## config.mk

```make
export PLATFORM = ihp-sg13g2
export DESIGN_NAME = demux8_buf
export DESIGN_NICKNAME = d
export VERILOG_FILES = /design/src/rtl/demux8_buf.sv
export SDC_FILE = /design/constraint.sdc
export NUM_CORES = 1
export LEC_CHECK = 0
export ABC_CLOCK_PERIOD_IN_PS = 1200
export BUFFER_PORTS_ARGS = -buffer_cell sg13g2_buf_2
export CAP_MARGIN = 0
export CORE_ASPECT_RATIO = 1.1
export CORE_MARGIN = 20
export CORE_UTILIZATION = 48
export DETAILED_ROUTE_END_ITERATION = 16
export GPL_ROUTABILITY_DRIVEN = 0
export PLACE_DENSITY = 0.89
export SLEW_MARGIN = 5
export SYNTH_ARGS = -nofsm -noshare
export SYNTH_HDL_FRONTEND = slang
export SYNTH_SLANG_ARGS = --single-unit
```

## constraint.sdc

```tcl
create_clock -name clk -period 1.2 [get_ports clk]
set_clock_uncertainty 0.2 [all_clocks]
set_input_delay 0.24 -clock clk [delete_from_list [all_inputs] [get_ports clk]]
set_output_delay 0.24 -clock clk [all_outputs]
set_load 0.02 [all_outputs]
```

## src/rtl/demux8_buf.sv

```systemverilog
// -----------------------------------------------------------------------------
// demux8_buf
//   1-to-8 registered demultiplexer with per-lane valid/ready handshakes.
//   A WIDTH-bit word tagged with a 3-bit destination index is written into one
//   of eight one-entry output buffers and becomes visible one clock later.
//   Each lane drains independently, so a stalled consumer only blocks words
//   addressed to its own lane.
//
// Optional feature (compile-time macro DEMUX_BCAST_EN):
//   Adds the in_bcast input. A broadcast word is written to all eight lanes at
//   once, and only when every lane can take it (all-or-nothing).
//   Without the macro the in_bcast port does not exist.
//
// Ports
//   clk        in   1        clock, rising edge
//   reset_n    in   1        asynchronous active-low reset
//   in_valid   in   1        in_data / in_sel valid this cycle
//   in_ready   out  1        presented word can be accepted this cycle
//   in_data    in   WIDTH    word to route
//   in_sel     in   3        destination lane 0..7
//   in_bcast   in   1        broadcast request (DEMUX_BCAST_EN only)
//   out_valid  out  8        lane i holds a valid word
//   out_ready  in   8        consumer i takes lane i's word this cycle
//   out_data   out  8*WIDTH  lane i word at [i*WIDTH +: WIDTH]
// -----------------------------------------------------------------------------
module demux8_buf #(
  parameter int WIDTH = 64
) (
  input  logic               clk,
  input  logic               reset_n,
  input  logic               in_valid,
  output logic               in_ready,
  input  logic [WIDTH-1:0]   in_data,
  input  logic [2:0]         in_sel,
`ifdef DEMUX_BCAST_EN
  input  logic               in_bcast,
`endif
  output logic [7:0]         out_valid,
  input  logic [7:0]         out_ready,
  output logic [8*WIDTH-1:0] out_data
);

  logic [7:0]       out_valid_r;
  logic [WIDTH-1:0] lane_data_r [8];

  logic [7:0] free_s;
  logic [7:0] wr_en_s;
  logic       ready_s;
  logic       accept_s;

  // Lane availability, input handshake and per-lane write enables.
  // A lane is free when empty or when its consumer drains it this cycle,
  // which gives one word per clock per lane. in_ready never looks at in_valid.
  always_comb begin
    free_s  = ~out_valid_r | out_ready;
    wr_en_s = 8'h00;
`ifdef DEMUX_BCAST_EN
    if (in_bcast) begin
      ready_s = &free_s;
    end else begin
      ready_s = free_s[in_sel];
    end
`else
    ready_s = free_s[in_sel];
`endif
    accept_s = in_valid & ready_s;
    if (accept_s) begin
`ifdef DEMUX_BCAST_EN
      if (in_bcast) begin
        wr_en_s = 8'hFF;
      end else begin
        wr_en_s = 8'h01 << in_sel;
      end
`else
      wr_en_s = 8'h01 << in_sel;
`endif
    end else begin
      wr_en_s = 8'h00;
    end
  end

  // Per-lane buffer state: a write wins over a drain, so a same-cycle
  // drain+refill keeps the lane FULL with the new word. Data is held while
  // the lane is empty or stalled.
  always_ff @(posedge clk or negedge reset_n) begin
    if (!reset_n) begin
      out_valid_r <= 8'h00;
      for (int i = 0; i < 8; i++) begin
        lane_data_r[i] <= {WIDTH{1'b0}};
      end
    end else begin
      for (int i = 0; i < 8; i++) begin
        if (wr_en_s[i]) begin
          out_valid_r[i] <= 1'b1;
          lane_data_r[i] <= in_data;
        end else if (out_ready[i]) begin
          out_valid_r[i] <= 1'b0;
          lane_data_r[i] <= lane_data_r[i];
        end else begin
          out_valid_r[i] <= out_valid_r[i];
          lane_data_r[i] <= lane_data_r[i];
        end
      end
    end
  end

  assign in_ready  = ready_s;
  assign out_valid = out_valid_r;

  // Flatten the lane registers onto the packed output bus.
  for (genvar g = 0; g < 8; g++) begin : g_lane_out
    assign out_data[g*WIDTH +: WIDTH] = lane_data_r[g];
  end

endmodule
```

Yosys cells after proc, flatten, opt, wreduce, memory -nomap -nowiden
Index checks and enable logic that the tools add are counted.
{"block": "totals", "regBits": 520, "input_bits": 78, "out_inout_bits": 521, "wordCells": 48}
{"block": "classes", "magnitude_cmp": 1, "n_shift": 1, "muxes": 19, "n_bitwise": 3, "n_reduce_logical": 8}
{"cell": "two-way mux 1 bit", "n": 17}
{"cell": "nonzero test 2 bit", "n": 8}
{"cell": "two-way mux 8 bit", "n": 1}
{"cell": "NOT 8 bit", "n": 1}
{"cell": "bitwise OR 8 bit", "n": 1}
{"cell": "left shift 1 x 3 -> 8 bit (first input constant)", "n": 1}
{"cell": "< comparator 3 x 4 -> 1 bit (second input constant)", "n": 1}
{"cell": "binary-select mux 1 bit (select 3 bit)", "n": 1}
{"cell": "bitwise AND 1 bit", "n": 1}

Logic depth before layout (Yosys ltp)
Gate-level depths: netlist (run 1).
{"block": "logic_depth", "word_depth": 7, "ltp_mapped": 7, "depth_no_buf": 3}

Worst setup path after synthesis (run 1)
OpenSTA, ideal clock, no wires.
{"block": "synth_path", "path_kind": "input-to-reg", "from": "input in_valid", "to": "register lane_data_r (netlist bit out_data[462])", "setup_time_ps": 122, "arrival_time_ps": 962, "required_time_ps": 878, "slack_ps": -84, "stages": 7, "n_path_buf": 4, "cell_sequence": "and2_2 buf_8 and4_1 buf_8 buf_16 buf_16 mux2_1"}
{"block": "synth_via", "elab_chain_cells": 2}
{"item": "start, declared", "line_no": "31", "source": "input logic in_valid,"}
{"item": "bitwise AND 1 bit", "line_no": "66", "source": "accept_s = in_valid & ready_s;"}
{"item": "two-way mux 8 bit", "line_no": "67", "source": "if (accept_s) begin"}
{"item": "end signal, assigned by index", "line_no": "89", "source": "lane_data_r[i] <= {WIDTH{1'b0}};"}
{"item": "end signal, assigned by index", "line_no": "95", "source": "lane_data_r[i] <= in_data;"}
{"item": "end signal, assigned by index", "line_no": "98", "source": "lane_data_r[i] <= lane_data_r[i];"}
{"item": "end, declared", "line_no": "44", "source": "logic [WIDTH-1:0] lane_data_r [8];"}
No other way between the ends.
A chain may end at the register's enable or synchronous reset.

Worst setup path after layout (run 1)
{"block": "layout_path", "from": "register out_valid_r[3] (netlist: out_valid[3])", "to": "output in_ready"}
{"block": "layout_via", "elab_chain_cells": 4}
{"item": "start, declared", "line_no": "43", "source": "logic [7:0] out_valid_r;"}
{"item": "start signal, assigned by index", "line_no": "100", "source": "out_valid_r[i] <= out_valid_r[i];"}
{"item": "NOT 8 bit", "line_no": "55", "source": "free_s = ~out_valid_r | out_ready;"}
{"item": "bitwise OR 8 bit", "line_no": "55"}
{"item": "binary-select mux 1 bit (select 3 bit)", "line_no": "64", "source": "ready_s = free_s[in_sel];"}
{"item": "two-way mux 1 bit (not written as such)", "line_no": "64"}
{"item": "end, declared", "line_no": "32", "source": "output logic in_ready,"}
No other way between the ends. The select of a mux whose other input is x is not followed.

==> results of run 1 <==
synthesized netlist by cell type (all sizes together):
cell type,n
buf,128
and3,2
nand3,5
nor2b,4
mux4,2
nand2,9
dfrbpq,520
nor2,1
or2,1
nand2b,8
and4,2
mux2,513
and2,1
cell usage in the layout, fill, tap and decap left out:
| master | instances |
|---|---|
| sg13g2_and2_2 | 1 |
| sg13g2_and3_2 | 2 |
| sg13g2_and4_2 | 2 |
| sg13g2_buf_1 | 104 |
| sg13g2_buf_16 | 148 |
| sg13g2_buf_2 | 649 |
| sg13g2_buf_4 | 12 |
| sg13g2_buf_8 | 67 |
| sg13g2_dfrbpq_1 | 515 |
| sg13g2_dfrbpq_2 | 5 |
| sg13g2_dlygate4sd3_1 | 69 |
| sg13g2_mux2_1 | 506 |
| sg13g2_mux2_2 | 7 |
| sg13g2_mux4_1 | 2 |
| sg13g2_nand2_1 | 9 |
| sg13g2_nand2b_1 | 6 |
| sg13g2_nand2b_2 | 2 |
| sg13g2_nand3_1 | 5 |
| sg13g2_nor2_1 | 1 |
| sg13g2_nor2b_1 | 1 |
| sg13g2_nor2b_2 | 3 |
| sg13g2_or2_1 | 1 |
stage by stage:
stage / setup WS [ps] / power [mW] / TNS, ps
3_5_place_dp: -356.7 / 38.76 / -122340
3_3_place_gp: -250.1 / 38.43 / -91180
5_1_grt: -421.5 / 57.90 / -42700
6_report: -363.7 / 56.75 / -22550
2_1_floorplan: -57.84 / 33.93 / -5153
4_1_cts: -379.7 / 56.20 / -12170
state kept, by name, indices dropped and copies added (netlist names):
name,flops
out_data,512
out_valid,8
worst reg2reg max path, stage by stage, from the launching register on:
cell and delay (ps):
sg13g2_dfrbpq_2 180, sg13g2_nand2b_1 80, sg13g2_buf_1 90, sg13g2_buf_2 80
sg13g2_and4_2 230, sg13g2_buf_16 120, sg13g2_buf_16 90, sg13g2_mux2_1 180
cell type report:
class / count / area (µm²) / share of cell area
Sequential cell: 520 / 25480 / 0.4954
Timing Repair Buffer: 952 / 11840 / 0.2301
Multi-Input combinational cell: 548 / 9723 / 0.1890
Clock buffer: 97 / 4400 / 0.08553
power by group through the flow:
stage               clock network [mW]  logic, mW  registers (mW)
finish                            17.3       9.42            30.0
global placement                     0       8.61            29.8
global route                      17.9       9.82            30.2
detailed placement                   0       8.85            29.9
CTS                               17.2       9.14            29.9
floorplan                            0       2.38            31.5
logic make-up (layout without fill, tap and decap cells):
kind of cell | after synthesis | in the layout | share of synthesized area
DFF | 520 | 520 | 0.6776
muxes | 515 | 515 | 0.2499
buffers and inverters | 128 | 1049 | 0.06419
and+or+nand+nor | 33 | 33 | 0.008301
routing by layer:
metal	vias to the layer above	global-route usage	share of wire	wire, µm
Metal2	7654	0.3442	0.56	59960
Metal5	-	0.0005368	0.0011	112
Metal4	8	0.01407	0.063	6686
Metal1	6451	-	-	-
Metal3	655	0.1680	0.37	39740
final timing paths:
kind                               start             to  slack [ps]
setup / recovery            out_valid[3]       in_ready        -360
hold / removal              out_ready[4]   out_valid[4]          30
setup reg to reg            out_valid[3]  out_data[210]        -200
hold reg to reg            out_data[135]  out_data[135]         110
max in group asynchronous        reset_n  out_data[208]          50
min in group asynchronous        reset_n   out_valid[7]         130
timing repair:
| action | CTS | global route |
|---|---|---|
| endpoints found under the setup margin | 267 | 488 |
| endpoints found under the hold margin | 488 | 0 |
| setup buffers | 14 | 22 |
| pin swaps | 3 | 3 |
| hold buffers | 69 | 0 |
| resized for setup | 52 | 112 |
==> results list, run 1 <==
- Max_slew headroom: 0.8983
* Violations in the final reports: fanout limit, setup timing
* Arrival time reported for the critical path endpoint: roughly 1100 ps
* Unique masters post-synth: 19
* Total track usage: 0.1269
- Clock Sinks: between 500 and 600
- Dividing total power by cell area gives a power density of 1103 nW/µm².
* Vertical extent of the die: 333.5 µm
- Counting the fill cells in the layout gives 2794.
- Together, buffers and inverters on the worst path number 1.
- Number of slew-limit violations in the final report: 0
- Type of destination of the critical path: primary output
- CTS Root Cell: sg13g2_buf_16
- Counting every net in the synthesized netlist gives 1274.
* Share of total power in combinational logic: 0.166
* Depth of the most critical reg-to-reg path: 7
- Clock transition at the register clock pins on the worst setup and hold paths after CTS: 30 ps
- Via count of the first global-routing pass: 14590
* Power share of the clock group: 0.305
* Top-level I/O count: 599
* Filler-free cell count of the finished design: 2117
- Ys Warns: 1
- Total die area: 102300 µm²
- Cell Rows: 76
- Wire length per cell: roughly 50 µm
* Largest area contributor in the netlist: sg13g2_dfrbpq_1
- The finished cells cover about 51000 µm².
- Worst-path fanout max: 2
- The average instance in the mapped netlist occupies 31.43 µm².
- The run finished, with violations left.
* HPWL after DPL: 73.36 mm
- Largest vdd supply drop: 18.07 mV
* Minimum hold slack: 34.52 ps
- Internal power comes to between 40 and 50 mW.
- In the routed design, unresolved DRC markers number 0.
* Crit. path cell count: 4
- For the pin with the worst max-slew slack, the measured transition is 255.0 ps.
* Iteration count of the initial detailed-routing pass: 4
- Final Critical Period: 1564 ps
* Total core area: 76530 µm²
- Insertion delay to the later sink of the worst-skew pair: 320 ps
- Initial drt markers: 1056
- The largest single stage delay on the critical path is 240 ps.
* Final hold vios: 0
- In the post-route analysis, the smallest setup slack over all paths is -363.7 ps.
- Of the total power, the share spent switching nets is 0.2205.
* Max-cap violation count: 0
- The share of synthesized area in the top cell type comes to 0.6776.
- Tap insertion was completed with 0 tapcells.
- Sorting the synthesized cells by area gives the leading types as sg13g2_dfrbpq_1 (68%), sg13g2_mux2_1 (24%), sg13g2_buf_16 (2.9%).
- Pin count of the biggest net entering global routing: 17
* Final-stage net count: 2182
- For this design the total switching power over the nets is 12.51 mW.
- Once placement completed, the tool counted placed cells totaling 1920.
* CTS tree: done
- The signal on the critical path passes through nand2b_1 -> mux4_1 -> mux2_2 -> buf_8.
* Fraction of final layout cells with drive strength greater than 1: 0.4242
- The worst setup path is launched from a flip-flop.
* IO buf count: 598
* Post-Synthesis Cell Area: 37590 µm²
* Diodes inserted: 0
* Hold WC Path Type: input port to flip-flop
* Number of flip-flops and latches in the synthesized netlist: 520
- The worst hold path was traced through 4 stages.
- Critical path start-end classification: flip-flop to primary output
- The number of max-fanout violations in the final report is 1.
- Seq/Total Area, Yosys: 0.6776
- Buffer depth of the longest clock path: 3
- The number of antenna violations at the first check in global routing was 1.
- First-pass GRT wire length: 142.7 mm
* Family of cells with the greatest summed delay on the critical path: multiplexers
- The slowest stage of the critical path is the sg13g2_mux4_1 cell.
- Post-route fraction of the period consumed by the critical path: 1.303
- Maximum clock frequency: 0.6395 GHz
- Number of standard cells after synthesis: 1196
- Final core utilization: 0.6722
* Sum of overflow across all layers after global routing: 0
- Overall routed net length: 106.5 mm
- For the worst setup path, the data required time is approximately 760 ps.
* Die width: 306.8 µm
- The routed layout has ~15000 vias.
- Compared with the post-synthesis result, the final layout area differs by 36.84%.
* TritonCTS Buffers: 82
- Vias/cell: 6.976
- The analysis attributes to cell leakage a power of 2210 nW.
- Setup violations remaining at the end of the flow were counted as 484.
- Once detail routing completed, the nets flagged for antenna violations numbered 0.
* Dpl cell area: 43760 µm²
* Sequential cell fraction of total power: 0.529
* H-tree Lvls: 4
* Starting density of the core: 0.4912
* RSZ-0062 raised after global routing: yes
Note: power is estimated with default switching activity, not from simulation.
==> run 2, diff against run 1 <==
--- a/config.mk
+++ b/config.mk
@@ -14,7 +14,6 @@
 export DETAILED_ROUTE_END_ITERATION = 16
 export GPL_ROUTABILITY_DRIVEN = 0
 export PLACE_DENSITY = 0.89
-export SLEW_MARGIN = 5
 export SYNTH_ARGS = -nofsm -noshare
 export SYNTH_HDL_FRONTEND = slang
 export SYNTH_SLANG_ARGS = --single-unit
==> constraint.sdc (replaced) <==
create_clock -name clk -period 1.2 [get_ports clk]
set_clock_uncertainty 0.2 [all_clocks]
set_input_delay 0.3 -clock clk [delete_from_list [all_inputs] [get_ports clk]]
set_output_delay 0.3 -clock clk [all_outputs]
set_load 0.02 [all_outputs]
==> run 2 against run 1 <==
  * Setup slack worse by 110 ps
  * First-iteration DRC count up 19%
  * Largest cell class unchanged
  * The run still ends with fanout limit, setup timing unresolved
  * Via count up 2.3%
  * Critical endpoint unchanged
  * Highest routed layer unchanged
  * Clock power about the same
  * Die area unchanged
==> results list, run 2 (same netlist as run 1, synthesis figures left out) <==
- Switching part of the total: 0.2256
- The library cell used most frequently in the layout, excluding fill and tap cells, is sg13g2_mux2_1.
- Overall routed net length: about 120 mm
- In this run the tool buffered the top-level ports with approximately 600 buffer cells.
- Worst-path fanout max: 2
* Initial drt markers: 1256
- The number of pins exceeding their max-slew limit in the final report is 0.
- Dpl cell area: about 44000 µm²
* Starting density of the core: 0.4912
- The first global-routing pass estimated 143.4 mm of wire.
- Sequential cell fraction of total power: 0.512
- In this run the remaining antenna-violating nets after routing total 0.
* Net switching power figure: between 10 and 15 mW
- The total area inside the core boundary comes to approximately 77000 µm².
- In the final layout, the share of cells above drive strength 1 is 0.5409.
- After clock tree synthesis, the clock-pin slew on the worst setup and hold paths is roughly 30 ps.
- Commonest cells after routing, fill and taps aside: sg13g2_mux2_1 (507), sg13g2_buf_2 (404), sg13g2_dfrbpq_1 (313)
- Tot Pwr: 60.50 mW
* Family of cells with the greatest summed delay on the critical path: multiplexers
- Maximum clock frequency: 0.5976 GHz
* Slowest cell on the critical path: sg13g2_mux4_1
- Final hold vios: 0
* Kind of launch point of the worst setup path: flip-flop
- Global routing finished with a remaining overflow of 0.
* HPWL after DPL: approximately 72 mm
- Vertical extent of the die: 333.5 µm
- The share of total power dissipated in combinational logic is 0.197.
- Arrival time reported for the critical path endpoint: between 1000 and 1500 ps
* Violations in the final reports: fanout limit, setup timing
- Startpoint of the worst register-to-register path: out_valid[1]
- In this run the power density over the cells is approximately 1100 nW/µm².
* Crit. path cell count: 4
- Hold WC Path Type: input port to flip-flop
- Largest vdd supply drop: 13.29 mV
- Critical Path Start: out_valid[3]
* Cell area after layout: about 56000 µm²
* Slowest stage delay, CP: 260 ps
* RSZ-0062 raised after global routing: yes
- The register with the most flip-flops in the layout has between 500 and 600 of them.
- Wire length per cell: 57.97 µm
- For this run, design rule violations remaining after detail routing come to 0.
- Final Critical Period: 1673 ps
* Worst hold path depth: 2
- Post-Route Setup TNS: -40850 ps
* Final core utilization: 0.7314
* Total track usage: 0.1273
* Worst Slack Setup Final: -473.3 ps
* Worst hold start: in_data[16]
- Clock Sinks: 520
* Iteration count of the initial detailed-routing pass: 5
- Buffer depth of the longest clock path: 3
- Post-Place Cells: 1899
- Insertion delay to the later sink of the worst-skew pair: 330 ps
- The floorplan step defined a die boundary enclosing 102300 µm².
- The number of buffers and inverters on the critical path is 1.
- Max_slew headroom: 0.8917
- The critical path goes through nand2b_1 -> mux4_1 -> mux2_2 -> buf_8.
- Power share of the clock group: 0.290
- TritonCTS built the clock tree.
* Max-fanout violation count: 1
- The number of antenna diodes in the final layout is 0.
- The H-tree generated during clock tree synthesis spans 4 levels.
- Cell internal power was estimated by the tool at roughly 47 mW.
* Top-level I/O count: 599
* TritonCTS Buffers: 82
* Well-Tap Cells: 0
- Across the run, the number of max-cap violations was 0.
- Final-stage net count: ~2100
- Filler-free cell count of the finished design: 2076
- The via count of the first global-routing pass came to roughly 15000.
- Via count of the routed design: 15100
- Post-route fraction of the period consumed by the critical path: 1.394
- Type of destination of the critical path: primary output
- The setup path with the least slack is of type flip-flop to primary output.
* Leakage dissipation: 2111 nW
- Measured along the x axis, the die boundary spans 306.8 µm.
* Antenna violations before repair: 0
* Depth of the most critical reg-to-reg path: 9
- The cell sitting at the root of the clock tree is a sg13g2_buf_16.
* Area growth, synth to finish: 48.89%
- After floorplanning, the core was divided into 76 placement rows.
- Pin count of the biggest net entering global routing: 17
- Setup violations remaining at the end of the flow were counted as around 390.
- At the pin with the least slew margin, the transition time is approximately 270 ps.
- Required arrival time at the worst endpoint: 700 ps
* Vias/cell: 7.276
* Result of the run: finished, violations left
run 2: worst reg2reg max path: cells and delay by family (launching register included):
family	cells	stage delay, ps
mux	1	140
buf+inv	6	580
simple gates	2	180
flops	1	190
run 2: power groups by stage:
stage	clock network [mW]	logic, mW	registers, mW
floorplan	0	2.41	31.5
global placement	0	8.59	29.9
detailed placement	0	8.85	30.0
CTS	17.2	9.16	29.9
global route	18.1	12.3	31.2
finish	17.6	11.9	31.0
run 2: routing by layer:
layer | vias to the layer above | global-route usage | wire [µm]
Metal5 | - | 0 | 57
Metal4 | 4 | 0.008609 | 7922
Metal3 | 799 | 0.1902 | 46980
Metal2 | 7957 | 0.3247 | 65400
Metal1 | 6344 | - | -
run 2: stage by stage:
step                      worst slack (ps)  hold WS, ps
final                               -473.3        45.42
after floorplan                     -117.7        148.6
after detailed placement            -356.8        108.4
after CTS                           -447.2       0.8166
after global placement              -306.4        107.2
after global routing                -543.9        6.335
run 2: cell type report:
class,count,area [µm²]
clock buffer,97,4400
timing repair buffer,911,15970
multi-input combinational,548,9756
fill,2331,20560
sequential,520,25850
run 2: path summary, 6_finish.rpt:
kind | to | slack, ps
setup reg to reg | out_data[69] | -220
hold reg to reg | out_data[412] | 110
hold / removal | out_data[464] | 50
setup / recovery | in_ready | -470
max in group asynchronous | out_data[226] | 280
min in group asynchronous | out_data[421] | 80
run 2: what timing repair did:
item                                   CTS  global route
pin swaps                                4             1
setup buffers                           30            31
endpoints found under the hold margin  100             0
gates resized for setup                108           583
hold buffers                            34             0
setup endpoints to repair              485           739
==> run 3, diff against run 2 <==
--- a/config.mk
+++ b/config.mk
@@ -13,7 +13,7 @@
 export CORE_UTILIZATION = 48
 export DETAILED_ROUTE_END_ITERATION = 16
 export GPL_ROUTABILITY_DRIVEN = 0
-export PLACE_DENSITY = 0.89
+export PLACE_DENSITY = 0.85
 export SYNTH_ARGS = -nofsm -noshare
 export SYNTH_HDL_FRONTEND = slang
 export SYNTH_SLANG_ARGS = --single-unit
==> run 3 against run 2 <==
  * The flow still finishes with violations (fanout limit, setup timing)
  * Worst hold slack better by 5.4 ps
  * Utilization is 3.2 points higher
  * Sequential share of layout area is 1.5 points lower
  * Count of clock-buffer cells in the layout stayed put
  * Combinational power is 14% higher
  * Total power is 3.9% higher
  * Via count is 2.1% higher
  * First-iteration DRC count is 20% higher
  * Register-to-register slack worse by 140 ps
  * Setup slack worse by 23 ps
  * Wire length is 4.8% higher
  * Design area is 4.3% higher
==> results list, run 3 (same netlist as run 1, synthesis figures left out) <==
- The run finished, with violations left.
* Violations in the final reports: fanout limit, setup timing
* Top-level I/O count: 599
- Worst Slack Setup Final: -496.8 ps
- After detailed routing, the average wire length per cell comes to 60.25 µm.
* Insertion delay to the later sink of the worst-skew pair: 330 ps
- Clock Sinks: 520
* Total die area: 102300 µm²
- The tool flagged a number of max-cap violations equal to 0.
- For this design the ratio of total power to cell area is 1076 nW/µm².
* Final-stage net count: 2159
* Largest vdd supply drop: 16.31 mV
* Leakage dissipation: between 2000 and 2500 nW
- In the global route stage, overall resource usage came out at 0.1226.
- Worst hold path depth: 2
- Once detailed placement completed, the half-perimeter wirelength came to 72.12 mm.
* Pin count of the biggest net entering global routing: 17
- Input and output buffers added on the ports amount to 598.
* Starting density of the core: 0.4912
- Total power for the finished layout comes to about 63 mW.
- Measured in cells, the most critical reg-to-reg path has a length of 8.
* Type of destination of the critical path: primary output
- Max-fanout violation count: 1
* Reg2reg end: out_data[231]
* Post-route fraction of the period consumed by the critical path: 1.414
- Minimum hold slack: 50.79 ps
* Required arrival time at the worst endpoint: 700 ps
- Cell Rows: 76
* Most common cell after layout, fill and taps aside: sg13g2_mux2_1
- In this run the most critical hold path is launched from in_data[27].
* Hold WC Path Type: input port to flip-flop
- Vias/cell: 7.367
- First-pass GRT wire length: 138.2 mm
* Sum of overflow across all layers after global routing: 0
- Startpoint of the worst register-to-register path: out_valid[3]
- Initial drt markers: ~1500
- Buffer depth of the longest clock path: 3
* Die width: 306.8 µm
- Area growth, synth to finish: 55.32%
- The detailed router placed roughly 15000 vias in this run.
* Kind of launch point of the worst setup path: flip-flop
- Well-Tap Cells: 0
- The routed design uses 48.78 mm of Metal3 wire.
* Vertical extent of the die: 333.5 µm
* Number of DRC violations after detailed routing: 0
- The number of pins exceeding their max-slew limit in the final report came to 0.
- The via count of the first global-routing pass is about 14000.
- Along the worst path, the maximum fanout reaches 2.
- Final hold vios: 0
* Overall routed net length: 126.2 mm
- In this run the standard cell core region covers 76530 µm².
- CTS tree: done
- STA puts the critical path data arrival time at 1200 ps.
* CTS Root Cell: sg13g2_buf_16
* Endpoint of the worst hold-timing path: out_data[27]
* Flop2flop setup slack: -360 ps
* TritonCTS Buffers: 82
- Fill count: between 2000 and 2500
- Max_slew headroom: 0.8902
- Iteration count of the initial detailed-routing pass: 4
- Transition time at the pin with the least slew margin: 275.4 ps
* Clock transition at the register clock pins on the worst setup and hold paths after CTS: 30 ps
* H-tree Lvls: 4
- In the final routing, the length of wire on Metal2 measures 70.25 mm.
* Metal4 wirelength from detailed routing: 7.073 mm
* Final Critical Period: 1697 ps
* Routed Antenna Nets: 0
- For this run, the top clock speed supported by timing is 0.5893 GHz.
- Antenna violations before repair: 0
* Number of flip-flops under the largest register name: approximately 510
- In the final layout, the share of cells above drive strength 1 is 0.6127.
- Leaving out fill and tap cells, the most frequent cells in the layout are sg13g2_mux2_1 (507), sg13g2_buf_8 (445), sg13g2_dfrbpq_2 (352).
* Diodes inserted: 0
- Setup repair after global routing could not meet its margin everywhere.
- By startpoint and endpoint, the worst setup path is classified as flip-flop to primary output.
- Setup violations remaining at the end of the flow were counted as 476.
## run 3: report_power, final
part,switching (mW),internal (mW)
logic,5.55,8.01
registers,2.73,28.8
clock network,6.00,11.7
total,14.3,48.6
## run 3: through the flow
step	cell area, µm²	util	setup slack (ps)	setup TNS, ps	instances
after global placement	44400	0.5801	-363.4	-131530	1906
after floorplan	38160	-	-117.7	-24940	1196
after detailed placement	44430	0.5806	-406.9	-156740	1911
after CTS	50630	0.6616	-416.7	-18000	2062
after global routing	58390	0.7630	-563.9	-86030	2094
final	58390	0.7630	-496.8	-64870	2094
## run 3: layout make-up
cell class,instances,area (µm²),area share
clock buffer,97,4400,0.07535
multi-input combinational,548,9723,0.1665
sequential,520,26110,0.4472
timing repair buffer,929,18160,0.3109
## run 3: repair_timing
action                                  CTS  global route
hold buffers                             30             7
setup buffers                            24            36
resized for setup                        96           885
endpoints found under the hold margin   124            16
pin swaps                                 5             0
endpoints found under the setup margin  486           865
## run 3: metal layers
metal | part of all wire | global-route usage
Metal5 | 0.00037 | 0
Metal4 | 0.056 | 0.004305
Metal3 | 0.39 | 0.1896
Metal2 | 0.56 | 0.3085
## run 3: worst max-delay path by stage
| stage | slack, ps | endpoint | start |
|---|---|---|---|
| after CTS | -420 | in_ready | out_valid[2] |
| after detailed placement | -410 | out_data[126] | in_valid |
| after global placement | -360 | out_data[124] | in_valid |
| after floorplan | -120 | out_data[462] | in_valid |
| final | -500 | in_ready | out_valid[3] |
| after global routing | -560 | in_ready | out_valid[3] |
## run 3: worst max-delay path, stage by stage (launching register included)
cell and delay, ps:
sg13g2_dfrbpq_1 220, sg13g2_nand2b_1 150, sg13g2_mux4_1 250, sg13g2_mux2_2 160
sg13g2_buf_8 90
